This design was run with modified .lib files in place of the original ASAP7 PDK's. Gate delays, capacitances and power were changed (see the excerpt below), so these are not the results of the original ASAP7. The PDK's .lef, .gds and wire RC files are unchanged.

[config.mk]
export PLATFORM = asap7
export DESIGN_NAME = core_interrupt_controller
export DESIGN_NICKNAME = d
export VERILOG_FILES = /design/src/rtl/core_interrupt_controller.sv
export SDC_FILE = /design/constraint.sdc
export NUM_CORES = 1
export LEC_CHECK = 0
export BUFFER_PORTS_ARGS = -buffer_cell BUFx2_ASAP7_75t_R
export CORE_MARGIN = 1
export CORE_UTILIZATION = 40
export CORNER = WC
export CTS_BUF_LIST = BUFx8_ASAP7_75t_R
export DETAILED_ROUTE_END_ITERATION = 12
export HOLD_SLACK_MARGIN = 3.0
export PLACE_DENSITY = 0.8
export RECOVER_POWER = 100
export SLEW_MARGIN = 20
export SYNTH_ARGS = -nofsm -noshare
export SYNTH_HDL_FRONTEND = slang
export SYNTH_SLANG_ARGS = --single-unit
export WC_NLDM_LIB_FILES = /design/modified/asap7sc7p5t_AO_RVT_SS_nldm_211120.lib /design/modified/asap7sc7p5t_INVBUF_RVT_SS_nldm_220122.lib /design/modified/asap7sc7p5t_OA_RVT_SS_nldm_211120.lib /design/modified/asap7sc7p5t_SIMPLE_RVT_SS_nldm_211120.lib /design/modified/asap7sc7p5t_SEQ_RVT_SS_nldm_220123.lib
[constraint.sdc]
# times in ps, capacitances in fF
create_clock -name i_clk -period 150 [get_ports i_clk]
set_input_delay 0 -clock i_clk [delete_from_list [all_inputs] [get_ports i_clk]]
set_output_delay 0 -clock i_clk [all_outputs]
set_load 3 [all_outputs]
[src/rtl/core_interrupt_controller.sv]
// Parametrised interrupt controller: IE/IF SFR pair, per-source edge/level
// detection, request, fixed-priority vector and sleep wake-up for the core FSM.

module core_int_src_det #(
   parameter logic EDGE = 1'b1,
   parameter logic RISE = 1'b1
) (
   input  logic i_src,
   input  logic i_prev,
   output logic o_ev
);
   logic w_edge_ev;
   logic w_lvl_ev;

   // RISE selects polarity for both modes: rising/active-high vs falling/active-low
   assign w_edge_ev = RISE ? (i_src & ~i_prev) : (~i_src & i_prev);
   assign w_lvl_ev  = (i_src == RISE);
   assign o_ev      = EDGE ? w_edge_ev : w_lvl_ev;
endmodule

module core_interrupt_controller #(
   parameter int                   DATA_WIDTH = 8,
   parameter int                   NUM_SRC    = 4,
   parameter int                   VEC_WIDTH  = 3,
   parameter logic [NUM_SRC-1:0]   EDGE_MASK  = 4'b0111,
   parameter logic [NUM_SRC-1:0]   RISE_MASK  = 4'b1111,
   parameter logic [DATA_WIDTH-1:0] IE_RESET  = 8'h00,
   parameter logic [DATA_WIDTH-1:0] IF_RESET  = 8'h00
) (
   input  logic                  i_clk,
   input  logic                  i_rst_n,
   input  logic [DATA_WIDTH-1:0] i_d,
   input  logic                  i_ie_wr_en,
   input  logic                  i_if_wr_en,
   input  logic                  i_gie_clr_en,
   input  logic                  i_gie_set_en,
   input  logic [NUM_SRC-1:0]    i_src_in,
   output logic [DATA_WIDTH-1:0] o_ie_q,
   output logic [DATA_WIDTH-1:0] o_if_q,
   output logic                  o_gie,
   output logic                  o_irq_req,
   output logic [VEC_WIDTH-1:0]  o_irq_vec,
   output logic                  o_wake
);
   localparam int MSB = DATA_WIDTH - 1;

   logic [DATA_WIDTH-1:0] r_ie;
   logic [NUM_SRC-1:0]    r_if;
   logic [NUM_SRC-1:0]    r_src_prev;
   logic [NUM_SRC-1:0]    w_ev;
   logic [NUM_SRC-1:0]    w_if_nxt;
   logic [NUM_SRC-1:0]    w_pend;
   logic [VEC_WIDTH-1:0]  w_vec;

   for (genvar g = 0; g < NUM_SRC; g++) begin : g_src
      core_int_src_det #(
         .EDGE (EDGE_MASK[g]),
         .RISE (RISE_MASK[g])
      ) u_det (
         .i_src  (i_src_in[g]),
         .i_prev (r_src_prev[g]),
         .o_ev   (w_ev[g])
      );
   end

   // Hardware set wins over a software write, so no event is ever lost
   assign w_if_nxt = w_ev | (i_if_wr_en ? i_d[NUM_SRC-1:0] : r_if);

   always_ff @(posedge i_clk) begin
      if (!i_rst_n) begin
         r_ie       <= IE_RESET;
         r_if       <= IF_RESET[NUM_SRC-1:0];
         r_src_prev <= ~RISE_MASK;
      end else begin
         r_src_prev <= i_src_in;
         r_if       <= w_if_nxt;
         if (i_ie_wr_en)
            r_ie[MSB-1:0] <= i_d[MSB-1:0];
         if (i_gie_clr_en)
            r_ie[MSB] <= 1'b0;
         else if (i_gie_set_en)
            r_ie[MSB] <= 1'b1;
         else if (i_ie_wr_en)
            r_ie[MSB] <= i_d[MSB];
      end
   end

   assign w_pend = r_ie[NUM_SRC-1:0] & r_if;

   // Source 0 is highest priority: scan downward so the lowest index lands last
   always_comb begin
      w_vec = '0;
      for (int i = NUM_SRC - 1; i >= 0; i--)
         if (w_pend[i])
            w_vec = VEC_WIDTH'(i);
   end

   assign o_ie_q    = r_ie;
   assign o_if_q    = {{(DATA_WIDTH-NUM_SRC){1'b0}}, r_if};
   assign o_gie     = r_ie[MSB];
   assign o_wake    = |w_pend;
   assign o_irq_req = r_ie[MSB] & (|w_pend);
   assign o_irq_vec = w_vec;
endmodule
[asap7_excerpts/config.mk]
# From asap7/config.mk (excerpt)
# A value set with ?= is a default, which the design's own settings replace.
export DONT_USE_CELLS          = *x1p*_ASAP7* *xp*_ASAP7*
export DONT_USE_CELLS          += SDF* ICG*
export MIN_ROUTING_LAYER       ?= M2
export MIN_CLK_ROUTING_LAYER   ?= M4
export MAX_ROUTING_LAYER       ?= M7
[asap7_excerpts/tech.lef]
# From asap7/lef/asap7_tech_1x_201209.lef (excerpt)
LAYER M2
  TYPE ROUTING ;
  DIRECTION HORIZONTAL ;
  WIDTH 0.018 ;
  PITCH 0.045 0.036 ;
END M2
LAYER M3
  TYPE ROUTING ;
  DIRECTION VERTICAL ;
  PITCH 0.036 ;
  WIDTH 0.018 ;
END M3
LAYER M4
  TYPE ROUTING ;
  DIRECTION HORIZONTAL ;
  PITCH 0.048 ;
  WIDTH 0.024 ;
END M4
LAYER M5
  TYPE ROUTING ;
  DIRECTION VERTICAL ;
  PITCH 0.048 ;
  WIDTH 0.024 ;
END M5
LAYER M6
  TYPE ROUTING ;
  DIRECTION HORIZONTAL ;
  PITCH 0.064 ;
  WIDTH 0.032 ;
END M6
LAYER M7
  TYPE ROUTING ;
  DIRECTION VERTICAL ;
  PITCH 0.064 ;
  WIDTH 0.032 ;
  TYPE ROUTING ;
  DIRECTION VERTICAL ;
END M7
# From asap7/lef/asap7sc7p5t_28_R_1x_220121a.lef (excerpt)
SITE asap7sc7p5t
  CLASS CORE ;
  SIZE 0.054 BY 0.270 ;
END asap7sc7p5t
[asap7_excerpts/setRC.tcl]
# From asap7/setRC.tcl (excerpt)
# kohm/um and fF/um, for estimates until the routed wires are extracted.
set_layer_rc -layer M2 -resistance 4.62311E-02 -capacitance 1.84542E-01
set_layer_rc -layer M3 -resistance 3.63251E-02 -capacitance 1.53955E-01
set_layer_rc -layer M4 -resistance 2.03083E-02 -capacitance 1.89434E-01
set_layer_rc -layer M5 -resistance 1.93005E-02 -capacitance 1.71593E-01
set_layer_rc -layer M6 -resistance 1.18619E-02 -capacitance 1.76146E-01
set_layer_rc -layer M7 -resistance 1.25311E-02 -capacitance 1.47030E-01
set_wire_rc -signal -resistance 3.23151E-02 -capacitance 1.73323E-01
set_wire_rc -clock -resistance 5.13971E-02 -capacitance 1.44549E-01
[asap7_excerpts/modified/cells.lib]
/* modified .lib: these are not the original PDK's values */
/* Excerpt of the modified library that the flow read. It holds, for a selection of cell families,
   the type with the most instances after synthesis (run 1). Some cells of the worst setup path
   after synthesis (run 1) are included. Delay tables are given for some arcs of that path, cut to
   the rows and columns near its slews and loads. Of an arc's conditions, only those that set its
   delay on the path are kept. Further tables are examples, with their first few index points only.
   All files have the units and conditions of the first. Other cells, attributes and tables are
   omitted. */
/* /design/modified/asap7sc7p5t_AO_RVT_SS_nldm_211120.lib (modified) */
library (asap7sc7p5t_AO_RVT_SS_nldm_211120) {
  delay_model : table_lookup;
  capacitive_load_unit (1,ff);
  leakage_power_unit : "1pW";
  time_unit : "1ps";
  voltage_unit : "1V";
  input_threshold_pct_fall : 50;
  input_threshold_pct_rise : 50;
  nom_voltage : 0.63;
  output_threshold_pct_fall : 50;
  output_threshold_pct_rise : 50;
  slew_lower_threshold_pct_fall : 10;
  slew_lower_threshold_pct_rise : 10;
  slew_upper_threshold_pct_fall : 90;
  slew_upper_threshold_pct_rise : 90;
  lu_table_template (delay_template_7x7_x1) {
    variable_1 : input_net_transition;
    variable_2 : total_output_net_capacitance;
  }
  cell (AO21x1_ASAP7_75t_R) {
    area : 0.08748;
    pin (Y) {
      direction : output;
      function : "(A1 * A2) + (B)";
      max_capacitance : 46.08;
      timing () {
        related_pin : "B";
        timing_sense : positive_unate;
        timing_type : combinational;
        when : "(!A1 * A2)";
        cell_fall (delay_template_7x7_x1) {
          index_1 ("5, 10, 20");
          index_2 ("0.72, 1.44");
          values ( \
            "23.1575, 26.587", \
            "24.0918, 27.5118", \
            "25.8265, 29.255" \
          );
        }
      }
    }
    pin (A1) {
      direction : input;
      capacitance : 0.41675;
    }
    pin (A2) {
      direction : input;
      capacitance : 0.427884;
    }
    pin (B) {
      direction : input;
      capacitance : 0.428604;
    }
  }
  cell (AO221x1_ASAP7_75t_R) {
    area : 0.1458;
    leakage_power () {
      value : 1971.87;
    }
    pin (Y) {
      direction : output;
      function : "(A1 * A2) + (B1 * B2) + (C)";
      max_capacitance : 46.08;
    }
    pin (A1) {
      direction : input;
      capacitance : 0.354096;
    }
    pin (A2) {
      direction : input;
      capacitance : 0.327781;
    }
    pin (B1) {
      direction : input;
      capacitance : 0.391761;
    }
    pin (B2) {
      direction : input;
      capacitance : 0.365359;
    }
    pin (C) {
      direction : input;
      capacitance : 0.362795;
    }
  }
}
/* /design/modified/asap7sc7p5t_INVBUF_RVT_SS_nldm_220122.lib (modified) */
library (asap7sc7p5t_INVBUF_RVT_SS_nldm_211120) {
  lu_table_template (delay_template_7x7_x1) {
    variable_1 : input_net_transition;
    variable_2 : total_output_net_capacitance;
  }
  power_lut_template (power_template_7x7_x1) {
    variable_1 : input_transition_time;
    variable_2 : total_output_net_capacitance;
  }
  cell (BUFx2_ASAP7_75t_R) {
    area : 0.0729;
    leakage_power () {
      value : 4356.43;
    }
    pin (Y) {
      direction : output;
      function : "A";
      max_capacitance : 92.16;
    }
    pin (A) {
      direction : input;
      capacitance : 0.4052;
    }
  }
  cell (BUFx6f_ASAP7_75t_R) {
    area : 0.1458;
    pin (Y) {
      direction : output;
      function : "A";
      max_capacitance : 184.32;
      timing () {
        related_pin : "A";
        timing_sense : positive_unate;
        timing_type : combinational;
        cell_fall (delay_template_7x7_x1) {
          index_1 ("10, 20");
          index_2 ("2.88, 5.76");
          values ( \
            "19.7536, 22.3416", \
            "22.4704, 25.1102" \
          );
        }
      }
    }
    pin (A) {
      direction : input;
      capacitance : 0.895392;
    }
  }
  cell (INVx1_ASAP7_75t_R) {
    area : 0.04374;
    leakage_power () {
      value : 1378.96;
    }
    pin (Y) {
      direction : output;
      function : "!A";
      max_capacitance : 46.08;
      timing () {
        related_pin : "A";
        timing_sense : negative_unate;
        timing_type : combinational;
        cell_rise (delay_template_7x7_x1) {
          index_1 ("5, 10");
          index_2 ("0.72, 1.44, 2.88");
          values ( \
            "6.7565, 9.94384, 16.2375", \
            "7.95974, 11.1691, 17.4699" \
          );
        }
      }
      internal_power () {
        related_pin : "A";
        rise_power (power_template_7x7_x1) {
          index_1 ("5, 10, 20");
          index_2 ("0.72, 1.44");
          values ( \
            "0.0498568, 0.0506264", \
            "0.0484316, 0.0495286", \
            "0.0467985, 0.047557" \
          );
        }
      }
    }
    pin (A) {
      direction : input;
      capacitance : 0.515102;
    }
  }
}
/* /design/modified/asap7sc7p5t_OA_RVT_SS_nldm_211120.lib (modified) */
library (asap7sc7p5t_OA_RVT_SS_nldm_211120) {
  lu_table_template (delay_template_7x7_x1) {
    variable_1 : input_net_transition;
    variable_2 : total_output_net_capacitance;
  }
  power_lut_template (power_template_7x7_x1) {
    variable_1 : input_transition_time;
    variable_2 : total_output_net_capacitance;
  }
  cell (OA211x2_ASAP7_75t_R) {
    area : 0.11664;
    leakage_power () {
      value : 3973.15;
    }
    pin (Y) {
      direction : output;
      function : "(A1 * B * C) + (A2 * B * C)";
      max_capacitance : 92.16;
      timing () {
        related_pin : "A2";
        timing_sense : positive_unate;
        timing_type : combinational;
        cell_fall (delay_template_7x7_x1) {
          index_1 ("5, 10, 20");
          index_2 ("1.44, 2.88");
          values ( \
            "28.2263, 31.7766", \
            "29.0038, 32.5509", \
            "30.4226, 33.9613" \
          );
        }
      }
      internal_power () {
        related_pin : "C";
        when : "(!A1 * A2 * B)";
        rise_power (power_template_7x7_x1) {
          index_1 ("5, 10, 20");
          index_2 ("1.44, 2.88");
          values ( \
            "0.105269, 0.108028", \
            "0.104774, 0.107541", \
            "0.103902, 0.106889" \
          );
        }
      }
    }
    pin (A1) {
      direction : input;
      capacitance : 0.38464;
    }
    pin (A2) {
      direction : input;
      capacitance : 0.409193;
    }
    pin (B) {
      direction : input;
      capacitance : 0.310201;
    }
    pin (C) {
      direction : input;
      capacitance : 0.318883;
    }
  }
}
/* /design/modified/asap7sc7p5t_SIMPLE_RVT_SS_nldm_211120.lib (modified) */
library (asap7sc7p5t_SIMPLE_RVT_SS_nldm_211120) {
  lu_table_template (delay_template_7x7_x1) {
    variable_1 : input_net_transition;
    variable_2 : total_output_net_capacitance;
  }
  cell (AND2x2_ASAP7_75t_R) {
    area : 0.08748;
    leakage_power () {
      value : 4855.69;
    }
    pin (Y) {
      direction : output;
      function : "(A * B)";
      max_capacitance : 92.16;
      timing () {
        related_pin : "A";
        timing_sense : positive_unate;
        timing_type : combinational;
        cell_rise (delay_template_7x7_x1) {
          index_1 ("5, 10, 20");
          index_2 ("1.44, 2.88");
          values ( \
            "15.2991, 18.3667", \
            "16.07, 19.1361", \
            "17.4863, 20.5429" \
          );
        }
      }
    }
    pin (A) {
      direction : input;
      capacitance : 0.411696;
    }
    pin (B) {
      direction : input;
      capacitance : 0.451157;
    }
  }
  cell (NAND2x1_ASAP7_75t_R) {
    area : 0.08748;
    leakage_power () {
      value : 1907.21;
    }
    pin (Y) {
      direction : output;
      function : "(!A) + (!B)";
      max_capacitance : 46.08;
      timing () {
        related_pin : "A";
        timing_sense : negative_unate;
        timing_type : combinational;
        cell_rise (delay_template_7x7_x1) {
          index_1 ("5, 10");
          index_2 ("0.72, 1.44");
          values ( \
            "9.81253, 12.9239", \
            "10.8904, 14.0285" \
          );
        }
      }
    }
    pin (A) {
      direction : input;
      capacitance : 0.776915;
    }
    pin (B) {
      direction : input;
      capacitance : 0.776533;
    }
  }
  cell (NOR2x1_ASAP7_75t_R) {
    area : 0.08748;
    leakage_power () {
      value : 1785.34;
    }
    pin (Y) {
      direction : output;
      function : "(!A * !B)";
      max_capacitance : 46.08;
    }
    pin (A) {
      direction : input;
      capacitance : 0.789772;
    }
    pin (B) {
      direction : input;
      capacitance : 0.802749;
    }
  }
  cell (NOR2x2_ASAP7_75t_R) {
    area : 0.1458;
    pin (Y) {
      direction : output;
      function : "(!A * !B)";
      max_capacitance : 92.16;
      timing () {
        related_pin : "B";
        timing_sense : negative_unate;
        timing_type : combinational;
        cell_fall (delay_template_7x7_x1) {
          index_1 ("10, 20, 40, 80");
          index_2 ("1.44, 2.88, 5.76");
          values ( \
            "9.36913, 12.2777, 17.8945", \
            "12.1765, 15.151, 20.7138", \
            "16.1959, 20.2726, 26.5974", \
            "21.8916, 27.583, 36.3192" \
          );
        }
      }
    }
    pin (A) {
      direction : input;
      capacitance : 1.52051;
    }
    pin (B) {
      direction : input;
      capacitance : 1.61886;
    }
  }
  cell (OR2x2_ASAP7_75t_R) {
    area : 0.08748;
    leakage_power () {
      value : 4555.91;
    }
    pin (Y) {
      direction : output;
      function : "(A) + (B)";
      max_capacitance : 92.16;
      timing () {
        related_pin : "A";
        timing_sense : positive_unate;
        timing_type : combinational;
        cell_rise (delay_template_7x7_x1) {
          index_1 ("5, 10");
          index_2 ("1.44, 2.88");
          values ( \
            "16.698, 20.0945", \
            "17.9033, 21.2966" \
          );
        }
      }
    }
    pin (A) {
      direction : input;
      capacitance : 0.364236;
    }
    pin (B) {
      direction : input;
      capacitance : 0.374852;
    }
  }
  cell (TIELOx1_ASAP7_75t_R) {
    area : 0.04374;
    leakage_power () {
      value : 2.66348;
    }
    pin (L) {
      direction : output;
      function : "0";
    }
  }
}
/* /design/modified/asap7sc7p5t_SEQ_RVT_SS_nldm_220123.lib (modified) */
library (asap7sc7p5t_SEQ_RVT_SS_nldm_220123) {
  lu_table_template (delay_template_7x7) {
    variable_1 : input_net_transition;
    variable_2 : total_output_net_capacitance;
  }
  power_lut_template (passive_power_template_7x1) {
    variable_1 : input_transition_time;
  }
  cell (DFFHQNx1_ASAP7_75t_R) {
    area : 0.2916;
    leakage_power () {
      value : 6139.07;
    }
    pin (QN) {
      direction : output;
      function : "IQN";
      max_capacitance : 46.08;
      timing () {
        related_pin : "CLK";
        timing_sense : non_unate;
        timing_type : rising_edge;
        cell_rise (delay_template_7x7) {
          index_1 ("5, 10");
          index_2 ("1.44, 2.88");
          values ( \
            "45.9208, 53.4281", \
            "47.0019, 54.5127" \
          );
        }
      }
    }
    pin (CLK) {
      direction : input;
      capacitance : 0.491302;
      internal_power () {
        when : "(!D * !QN)";
        fall_power (passive_power_template_7x1) {
          index_1 ("5, 10, 20");
          values ( \
            "0.428737, 0.426739, 0.422847" \
          );
        }
      }
    }
    pin (D) {
      direction : input;
      capacitance : 0.577199;
    }
    ff (IQN,IQNN) {
      clocked_on : "CLK";
      next_state : "!D";
    }
  }
}
# results with the modified .lib
Use of the excerpt's cells after synthesis (run 1) --
Instances and area:
- INVx1 | number 21, total area 0.919 µm²
- DFFHQNx1 | number 15, total area 4.374 µm²
- BUFx2 | number 12, total area 0.875 µm²
- OA211x2 | number 8, total area 0.933 µm²
- AND2x2 | number 8, total area 0.700 µm²
- NAND2x1 | number 8, total area 0.700 µm²
- NOR2x1 | number 4, total area 0.350 µm²
- AO221x1 | number 3, total area 0.437 µm²
- BUFx6f | number 3, total area 0.437 µm²
- AO21x1 | number 2, total area 0.175 µm²
- NOR2x2 | number 1, total area 0.146 µm²
- OR2x2 | number 1, total area 0.087 µm²
- TIELOx1 | number 1, total area 0.044 µm²
- types not in the excerpt (5) | number 8, total area 1.225 µm²
- all cells | number 95, total area 11.402 µm²

Slew, load and delay along the worst setup path after synthesis (run 1) --
Ideal clock, no wire load.
Launch: path kind flip-flop to flip-flop, clock arrival at the launching flip-flop 0.0 ps
Arcs:
- DFFHQNx1 | arc CLK->QN, edges rise->rise, input transition 0.0 ps, fanout 2, load capacitance 2.13 fF, cell delay 48.5 ps, arrival at the output 48.5 ps
- NOR2x2 | arc B->Y, edges rise->fall, input transition 29.2 ps, fanout 1, load capacitance 0.43 fF, cell delay 11.6 ps, arrival at the output 60.0 ps
- AO21x1 | arc B->Y, edges fall->fall, input transition 9.3 ps, fanout 1, load capacitance 0.41 fF, cell delay 22.5 ps, arrival at the output 82.5 ps
- OA211x2 | arc A2->Y, edges fall->fall, input transition 9.1 ps, fanout 1, load capacitance 0.89 fF, cell delay 27.5 ps, arrival at the output 110.0 ps
- BUFx6f | arc A->Y, edges fall->fall, input transition 12.6 ps, fanout 1, load capacitance 0.57 fF, cell delay 18.4 ps, arrival at the output 128.4 ps
At the end point: arrival 128.4 ps, required time 145.5 ps, slack 17.1 ps

# results with the modified .lib
==> results.txt, run 1 <==
Area Growth Syn to Fin: 41.04%
Share of layout cells above drive strength 1: 58.90%
Hold Path Class: in2reg
First-pass GRT wire length: 365 um
# Max-Cap Violations: 0
VDD IR max: 0.01031 V
Die Ht: 7.338 um
Total number of H-tree levels: 1
Tmin final: 183.3 ps
Post-synth top area share: 38.36%
NumNets Final: 165
Post-DP HPWL: 171.1 um
Yosys reg bits: 15
# port buffers: 34
Register area share after synthesis: 38.36%
Drc violations: 0
Final worst slack: -33.28 ps
Static leakage: 406.6 nW
Largest net degree at the start of global routing: 16
Crit-path max FO: 2
Wl on M2: 72 um
Capturing element type of the critical path: output port
Via count: 892
Max clock buf depth: 2
Avg Vias per Cell: 4.848
Yosys warnings: 1
I/O pin count: 40
WP data arrival: 183 ps
Slew @ Worst Pin: 57.63 ps
Failing checks: setup timing
Top cell type by total area after synthesis: DFFHQNx1
Fmax: 5456 MHz
ANT nets after route: 0
R2R Setup Slk: 0.6 ps
Outcome: complete, but fails checks
Core area: 27.15 um2
Clock Latency Late Sink: 46 ps
Commonest cells after routing, fill and taps aside: BUFx2 (52), INVx1 (22), DFFHQNx1 (15)
Placed Area: 13.41 um2
Reg clk slew, reported paths: 15 ps
Number of diodes: 0
Syn Std Cell Area: 11.40 um2
Clk root buf: BUFx8
CP Data Required Time: 150 ps
Die area: 53.85 um2
Fillers: 151
Max_slew headroom: 81.99%
Avg Cell Area, Syn: 0.1200 um2
Hold Path Depth: 2
WL per Instance: 1.201 um
Inst Count DP: 155
Routed wl M3: 95 um
Final hold violation count: 0
CTS Buf Count: 3
Finished Cell Area: 16.08 um2
Initial Utilization: 42.00%
Routability Congestion: 0.4664
Count of cell types in the netlist: 18
Fin cells: 184
Final Max Tran Viols: 0
Leading cell type in the layout, fill and taps excluded: BUFx2
CTS tree: done
Remaining Overflow, GRT: 0
Tcrit/Tclk final: 122.2%
Pre-antenna DRT Iters: 3
Worst Path Class, Setup: reg2out
Post-Syn Instances: 95
Clock Sink Count: 15
Die Wd: 7.338 um
Gr usage total: 5.507%
Routed wire length on M4: 29 um
Clk_skew: 0.6682 ps
FF-to-FF path depth: 5
Setup violations, final: 5
Nature of the critical path startpoint: flip-flop
Power per cell area: 14280 mW/mm2
Final WL: 221 um
Vias in the first global route: 977
1st-iter DRT viols: 23
Num rows: 19
Synth top area cells: DFFHQNx1 (38%), OA211x2 (8.2%), INVx1 (8.1%)
RSZ-0062 raised after global routing: true
==> critical path, stage by stage (launching register included) <==
cell and delay, ps:
DFFHQNx1 46, BUFx3 23, OA22x2 24, NAND2x1 10, AND2x2 16, BUFx6f 17
==> metal layers <==
metal / global-route usage (%) / up-vias / part of all wire, %
M7: 0 / - / 0
M6: 0 / 0 / 0
M5: 4.609 / 0 / 11
M4: 2.738 / 27 / 13
M3: 10.78 / 53 / 43
M2: 9.184 / 435 / 33
M1: - / 377 / -
==> through the flow <==
step | setup WS, ps | utilization (%) | hold WS [ps] | TNS, ps | total power (W)
4_1_cts | -31.86 | 59.18 | 5.281 | -127.9 | 0.0002297
3_5_place_dp | 7.185 | 49.41 | 25.02 | 0 | 0.0001446
5_1_grt | -37.52 | 59.24 | 6.860 | -155.3 | 0.0002364
3_3_place_gp | 9.134 | 49.41 | 24.55 | 0 | 0.0001438
2_1_floorplan | 17.14 | - | 4.584 | 0 | 0.0001373
6_report | -33.28 | 59.24 | 5.072 | -132.8 | 0.0002297
==> cells in the mapped netlist (all sizes together) <==
| cell type | n |
|---|---|
| OA21 | 2 |
| TIELO | 1 |
| OR2 | 1 |
| INV | 21 |
| NAND2 | 8 |
| NOR2 | 5 |
| AO32 | 1 |
| OA211 | 8 |
| AO221 | 3 |
| AND2 | 8 |
| BUF | 18 |
| DFFHQN | 15 |
| AO21 | 2 |
| OA22 | 2 |
==> registers in the layout, indices dropped and copies added, names as in the netlist <==
register and count:
r_src_prev 3, o_ie_q 8, r_if 4
==> cell type report <==
class | count | area [um2] | area share (%)
well taps | 38 | 1.108 | 6.890
multi-input cells | 40 | 4.141 | 25.75
clock inverters | 1 | 0.04374 | 0.2720
inverters | 21 | 0.9185 | 5.712
flip-flops and latches | 15 | 4.374 | 27.20
clock buffers | 3 | 0.5249 | 3.264
tie cells | 5 | 0.2187 | 1.360
repair buffers | 61 | 4.753 | 29.56
==> cell families after synthesis <==
group,count (synthesis),synth area share (%)
other cells,1,0.3836
simple gates,22,17.39
buf+inv,39,24.94
compound gates,18,18.93
flops,15,38.36
==> path summary, 6_finish.rpt <==
path               from        end
min          i_ie_wr_en  o_ie_q[3]
max reg2reg     r_if[2]    r_if[2]
max           o_ie_q[2]  o_irq_req
min reg2reg   o_ie_q[4]  o_ie_q[4]
==> power breakdown <==
part	switching, W	internal, W	total [W]	leakage (nW)
Clock	0.0000302	0.0000468	0.0000770	23.6
Sequential	0.00000329	0.0000949	0.0000982	84.2
Combinational	0.0000268	0.0000273	0.0000545	299
Total	0.0000603	0.000169	0.000230	407
==> what timing repair did <==
| action | CTS | global route |
|---|---|---|
| setup buffers | 2 | 0 |
| gates resized for setup | 10 | 1 |
| endpoints found under the hold margin | 15 | 0 |
| gates cloned | 0 | 0 |
| endpoints found under the setup margin | 5 | 7 |
| pin swaps | 2 | 1 |
| hold buffers | 23 | 0 |
No activity file was read; power rests on OpenSTA's default activity.
==> inputs of run 2 (changes only) <==
--- a/config.mk
+++ b/config.mk
@@ -12,7 +12,7 @@
 export CTS_BUF_LIST = BUFx8_ASAP7_75t_R
 export DETAILED_ROUTE_END_ITERATION = 12
 export HOLD_SLACK_MARGIN = 3.0
-export PLACE_DENSITY = 0.8
+export PLACE_DENSITY = 0.82
 export RECOVER_POWER = 100
 export SLEW_MARGIN = 20
 export SYNTH_ARGS = -nofsm -noshare
==> constraint.sdc (replaced) <==
# times in ps, capacitances in fF
create_clock -name i_clk -period 160 [get_ports i_clk]
set_input_delay 0 -clock i_clk [delete_from_list [all_inputs] [get_ports i_clk]]
set_output_delay 0 -clock i_clk [all_outputs]
set_load 3 [all_outputs]
# results with the modified .lib
==> run 2 against run 1 <==
  * The flow still finishes with violations (setup timing)
  * Core utilization grew 1.7 points
  * First-iteration DRC count increased by 8.7%
  * Die area unchanged
  * Via count rose by 0.78%
  * Combinational power increased by 1%
  * Non-clock buffer count increased by 2
  * Sequential share of layout area shrank 0.74 points
  * Global-route usage hardly changed
==> results.txt, run 2 (synthesis results as in run 1) <==
Worst path top cell family by delay: flip-flops
Pre-antenna DRT Iters: 3 (unchanged)
Area Growth Syn to Fin: 45.01%
R2R Setup Slk: 10 ps (+9 ps)
Avg Vias per Cell: 4.833 (-0.30%)
WP data arrival: 184 ps (about the same)
Clk_skew: 0.2206 ps (-0.4476 ps)
Max clock buf depth: 2 (unchanged)
Largest net degree at the start of global routing: 16 (unchanged)
Clock Sink Count: 15 (unchanged)
CP Data Required Time: 160 ps (+10 ps)
Finished Core Util: 60.90% (+1.7 points)
Worst path slowest cell: DFFHQNx1
Nature of the critical path startpoint: flip-flop
Die area: 53.85 um2 (unchanged)
NumNets Final: 167 (+1.2%)
Tcrit/Tclk final: 115.2%
Routability Congestion: 0.4576 (-1.9%)
Post-DP HPWL: 169.4 um (-0.99%)
Capturing element type of the critical path: output port
1st-iter DRT viols: 25 (+8.7%)
Hold Path Class: in2reg
Setup TNS: -43.50 ps (+89.28 ps)
Share of layout cells above drive strength 1: 61.49% (+2.6 points)
First-pass GRT wire length: 368 um (+0.82%)
Crit-path max FO: 3 (+1)
Worst hold slack: 3.967 ps (-1.104 ps)
Reg area: 4.374 um2 (unchanged)
Num rows: 19 (unchanged)
Commonest cells after routing, fill and taps aside: BUFx2 (51), INVx1 (20), DFFHQNx1 (15)
Area of the multi-input gates: 4.199 um2 (+1.4%)
Failing checks: setup timing
Worst Setup SP: r_if[2]
Hold Crit Start: i_ie_wr_en
Final WL: 230 um (+4.1%)
Leading cell type in the layout, fill and taps excluded: BUFx2
Total number of H-tree levels: 1 (unchanged)
R2R Path Start: r_if[2]
CP Cell Sequence: OR2x2 > AO32x1 > OA21x2 > BUFx6f
Final hold violation count: 0 (unchanged)
CTS Buf Count: 3 (unchanged)
CTS tree: done
Final worst slack: -24.39 ps (+8.884 ps)
Core area: 27.15 um2 (unchanged)
Fmax: 5423 MHz
Power per cell area: 13330 mW/mm2 (-6.6%)
Max reg flops: 8 (unchanged)
Via count: 899 (+0.78%)
Final Max Tran Viols: 0 (unchanged)
ANT nets after route: 0 (unchanged)
RSZ-0062 raised after global routing: true
I/O pin count: 40 (unchanged)
Vias in the first global route: 920 (-5.8%)
Initial Utilization: 42.00% (unchanged)
Drc violations: 0 (unchanged)
Fillers: 151 (unchanged)
Crit path largest cell delay: 50 ps (+4 ps)
Reg clk slew, reported paths: 16 ps (about the same)
Number of diodes: 0 (unchanged)
Tmin final: 184.4 ps
Gr usage total: 5.493% (-0.014 points)
# Max-Cap Violations: 0 (unchanged)
VDD IR max: 0.007184 V (-30%)
Slew @ Worst Pin: 54.09 ps (-3.540 ps)
CP Buf/Inv Count: 1 (-1)
WL per Instance: 1.237 um (+3.0%)
Static leakage: 431.4 nW (+6.1%)
Remaining Overflow, GRT: 0 (unchanged)
Die Ht: 7.338 um (unchanged)
Clk root buf: BUFx8
Setup violations, final: 4 (-1)
# port buffers: 34 (unchanged)
Max_slew headroom: 83.10% (+1.1 points)
Clock Latency Late Sink: 47 ps (about the same)
Worst Path Class, Setup: reg2out
Setup WS pre-CTS: 17.11 ps (+9.927 ps)
Die Wd: 7.338 um (unchanged)
Outcome: complete, but fails checks
run 2: changes by cell type in the layout (fill, tap and decap cells not counted), sizes merged:
cell  delta
BUF      +2
run 2: what timing repair did:
item | in CTS | in global routing
resized for setup | 10 | 10
endpoints found under the hold margin | 15 | 0
setup buffers | 2 | 2
hold buffers | 23 | 0
cloned | 0 | 0
endpoints found under the setup margin | 4 | 4
pin swaps | 3 | 0
run 2: stage by stage:
stage	power, W	cells	area (um2)
2_1_floorplan	0.0001287	99	11.58
3_3_place_gp	0.0001349	155	13.41
3_5_place_dp	0.0001355	155	13.41
4_1_cts	0.0002176	184	16.07
5_1_grt	0.0002270	186	16.53
6_report	0.0002204	186	16.53
run 2: final cells by class:
class	instances	share of cell area, %
inverters	21	5.732
well taps	38	6.702
clock inverters	1	0.2646
multi-input cells	40	25.40
flip-flops and latches	15	26.46
clock buffers	3	3.175
repair buffers	63	30.95
tie cells	5	1.323
run 2: power breakdown:
| group | internal (W) | leakage (nW) | switching (W) |
|---|---|---|---|
| clock network | 0.0000439 | 23.6 | 0.0000296 |
| registers | 0.0000889 | 84.2 | 0.00000285 |
| logic | 0.0000284 | 324 | 0.0000264 |
| total | 0.000161 | 431 | 0.0000588 |
run 2: worst paths after layout:
| path | end | cells after the start |
|---|---|---|
| setup reg to reg | r_if[2] | 5 |
| hold reg to reg | o_ie_q[6] | 2 |
| hold / removal | o_ie_q[3] | 2 |
| setup / recovery | o_irq_vec[0] | 4 |
run 2: per-layer routing:
metal	part of all wire [%]	wire, um	vias up	global-route usage (%)
M1	-	-	381	-
M2	34	79	439	10.42
M3	47	107	60	10.47
M4	11	26	19	3.060
M5	7.4	17	0	3.210
M6	0	0	0	0
M7	0	0	-	0
==> inputs of run 3 (changes only) <==
--- a/config.mk
+++ b/config.mk
@@ -14,6 +14,7 @@
 export HOLD_SLACK_MARGIN = 3.0
 export PLACE_DENSITY = 0.82
 export RECOVER_POWER = 100
+export SKIP_LAST_GASP = 1
 export SLEW_MARGIN = 20
 export SYNTH_ARGS = -nofsm -noshare
 export SYNTH_HDL_FRONTEND = slang
# results with the modified .lib
==> run 3 against run 2 <==
  * The flow still finishes with violations (setup timing)
  * Setup slack improved by 0.24 ps
  * Sequential power about the same
  * Sequential share of layout area rose by 0.26 points
  * Global-route usage rose by 0.056 points
  * Core utilization down 0.59 points
  * Non-clock buffer count unchanged
  * Clock-buffer cell count did not move
  * Register-to-register slack about the same
  * Critical path type unchanged
  * Largest cell class unchanged
  * Largest power group unchanged
==> results.txt, run 3 (synthesis results as in run 1) <==
Pre-antenna DRT Iters: 4 (+1)
Wl on M2: 80 um (+1.3%)
Final hold violation count: 0 (unchanged)
Fmax: 5430 MHz (+0.13%)
Final Max Tran Viols: 0 (unchanged)
RSZ-0062 raised after global routing: true
Remaining Overflow, GRT: 0 (unchanged)
Capturing element type of the critical path: output port
Clk root buf: BUFx8
Number of diodes: 0 (unchanged)
Die area: 53.85 um2 (unchanged)
Share of layout cells above drive strength 1: 60.81% (-0.68 points)
First-pass GRT wire length: 372 um (+1.1%)
Worst hold slack: 4.227 ps (+0.2592 ps)
Setup TNS: -53.46 ps (-9.955 ps)
Vias in the first global route: 928 (+0.87%)
Tcrit/Tclk final: 115.1% (-0.15 points)
Final worst slack: -24.16 ps (+0.2385 ps)
Routability Congestion: 0.4576 (unchanged)
Area Growth Syn to Fin: 43.60%
WL per Instance: 1.231 um (-0.43%)
Hold Path Class: in2reg
Core area: 27.15 um2 (unchanged)
Gr usage total: 5.549% (+0.056 points)
Fin cells: 186 (unchanged)
CTS Buf Count: 3 (unchanged)
Clock Sink Count: 15 (unchanged)
CTS tree: done
Nature of the critical path startpoint: flip-flop
Die Wd: 7.338 um (unchanged)
Total number of H-tree levels: 1 (unchanged)
Failing checks: setup timing
Routed wire length on M4: 26 um (unchanged)
Static leakage: 419.8 nW (-2.7%)
CP Data Required Time: 160 ps (about the same)
Slew @ Worst Pin: 54.65 ps (+0.5556 ps)
Max clock buf depth: 2 (unchanged)
Power per cell area: 13380 mW/mm2 (+0.34%)
# port buffers: 34 (unchanged)
Crit-path max FO: 3 (unchanged)
Reg clk slew, reported paths: 16 ps (about the same)
Clk_skew: 0.2206 ps (+0.000004000 ps)
Final WL: 229 um (-0.43%)
I/O pin count: 40 (unchanged)
NumNets Final: 167 (unchanged)
Avg Vias per Cell: 4.833 (unchanged)
Via count: 899 (unchanged)
Outcome: complete, but fails checks
Inst Count DP: 155 (unchanged)
Post-DP HPWL: 169.4 um (unchanged)
Drc violations: 0 (unchanged)
Setup violations, final: 4 (unchanged)
Routed wl M3: 104 um (-2.8%)
Initial Utilization: 42.00% (unchanged)
Max_slew headroom: 82.92% (-0.17 points)
Max reg flops: 8 (unchanged)
1st-iter DRT viols: 25 (unchanged)
VDD IR max: 0.007148 V (-0.50%)
WP data arrival: 184 ps (about the same)
Leading cell type in the layout, fill and taps excluded: BUFx2
Fillers: 151 (unchanged)
Largest net degree at the start of global routing: 16 (unchanged)
Commonest cells after routing, fill and taps aside: BUFx2 (53), INVx1 (21), DFFHQNx1 (15)
ANT nets after route: 0 (unchanged)
Die Ht: 7.338 um (unchanged)
Tmin final: 184.2 ps (-0.2385 ps)
Num rows: 19 (unchanged)
Clock Latency Late Sink: 47 ps (about the same)
# Max-Cap Violations: 0 (unchanged)
Worst Path Class, Setup: reg2out
run 3: timing repair:
item	CTS	global route
resized for setup	6	8
pin swaps	3	1
setup buffers	2	2
hold buffers	23	0
endpoints found under the setup margin	4	4
hold endpoints to repair	15	0
run 3: metrics by stage:
step | power [W] | cell area [um2] | utilization (%) | setup WS [ps]
2_1_floorplan | 0.0001287 | 11.58 | - | 27.14
3_3_place_gp | 0.0001349 | 13.41 | 49.41 | 18.08
3_5_place_dp | 0.0001355 | 13.41 | 49.41 | 17.11
4_1_cts | 0.0002168 | 15.97 | 58.81 | -24.03
5_1_grt | 0.0002255 | 16.37 | 60.31 | -28.80
6_report | 0.0002190 | 16.37 | 60.31 | -24.16
run 3: worst max-delay path, cell delays in order, from the launching register on:
cell and delay, ps:
DFFHQNx1 49, OR2x2 23, AO32x1 29, OA21x2 15
BUFx6f 20
run 3: final cells by class:
cell class | instances | area, um2 | share of cell area, %
Timing Repair Buffer | 63 | 4.972 | 30.37
Sequential cell | 15 | 4.374 | 26.71
Multi-Input combinational cell | 40 | 4.199 | 25.65
Tap cell | 38 | 1.108 | 6.768
Inverter | 21 | 0.9331 | 5.699
Clock buffer | 3 | 0.5249 | 3.206
Tie cell | 5 | 0.2187 | 1.336
Clock inverter | 1 | 0.04374 | 0.2671
run 3: worst paths after layout:
check | start | endpoint | slack, ps | depth (start not counted)
min | i_ie_wr_en | o_ie_q[3] | 4 | 2
min reg2reg | o_ie_q[6] | o_ie_q[6] | 65 | 2
max reg2reg | r_if[2] | r_if[2] | 9 | 5
max | r_if[2] | o_irq_vec[0] | -24 | 4
run 3: per-layer routing:
metal	global-route usage [%]	part of all wire, %	vias up
M3	10.59	45	54
M5	3.210	7.4	0
M4	2.979	11	19
M2	10.64	35	445
M7	0	0	-
M1	-	-	381
M6	0	0	0
run 3: report_power, final:
part | internal [W] | switching [W]
sequential | 0.0000889 | 0.00000285
combinational | 0.0000274 | 0.0000261
clock | 0.0000439 | 0.0000295
total | 0.000160 | 0.0000585
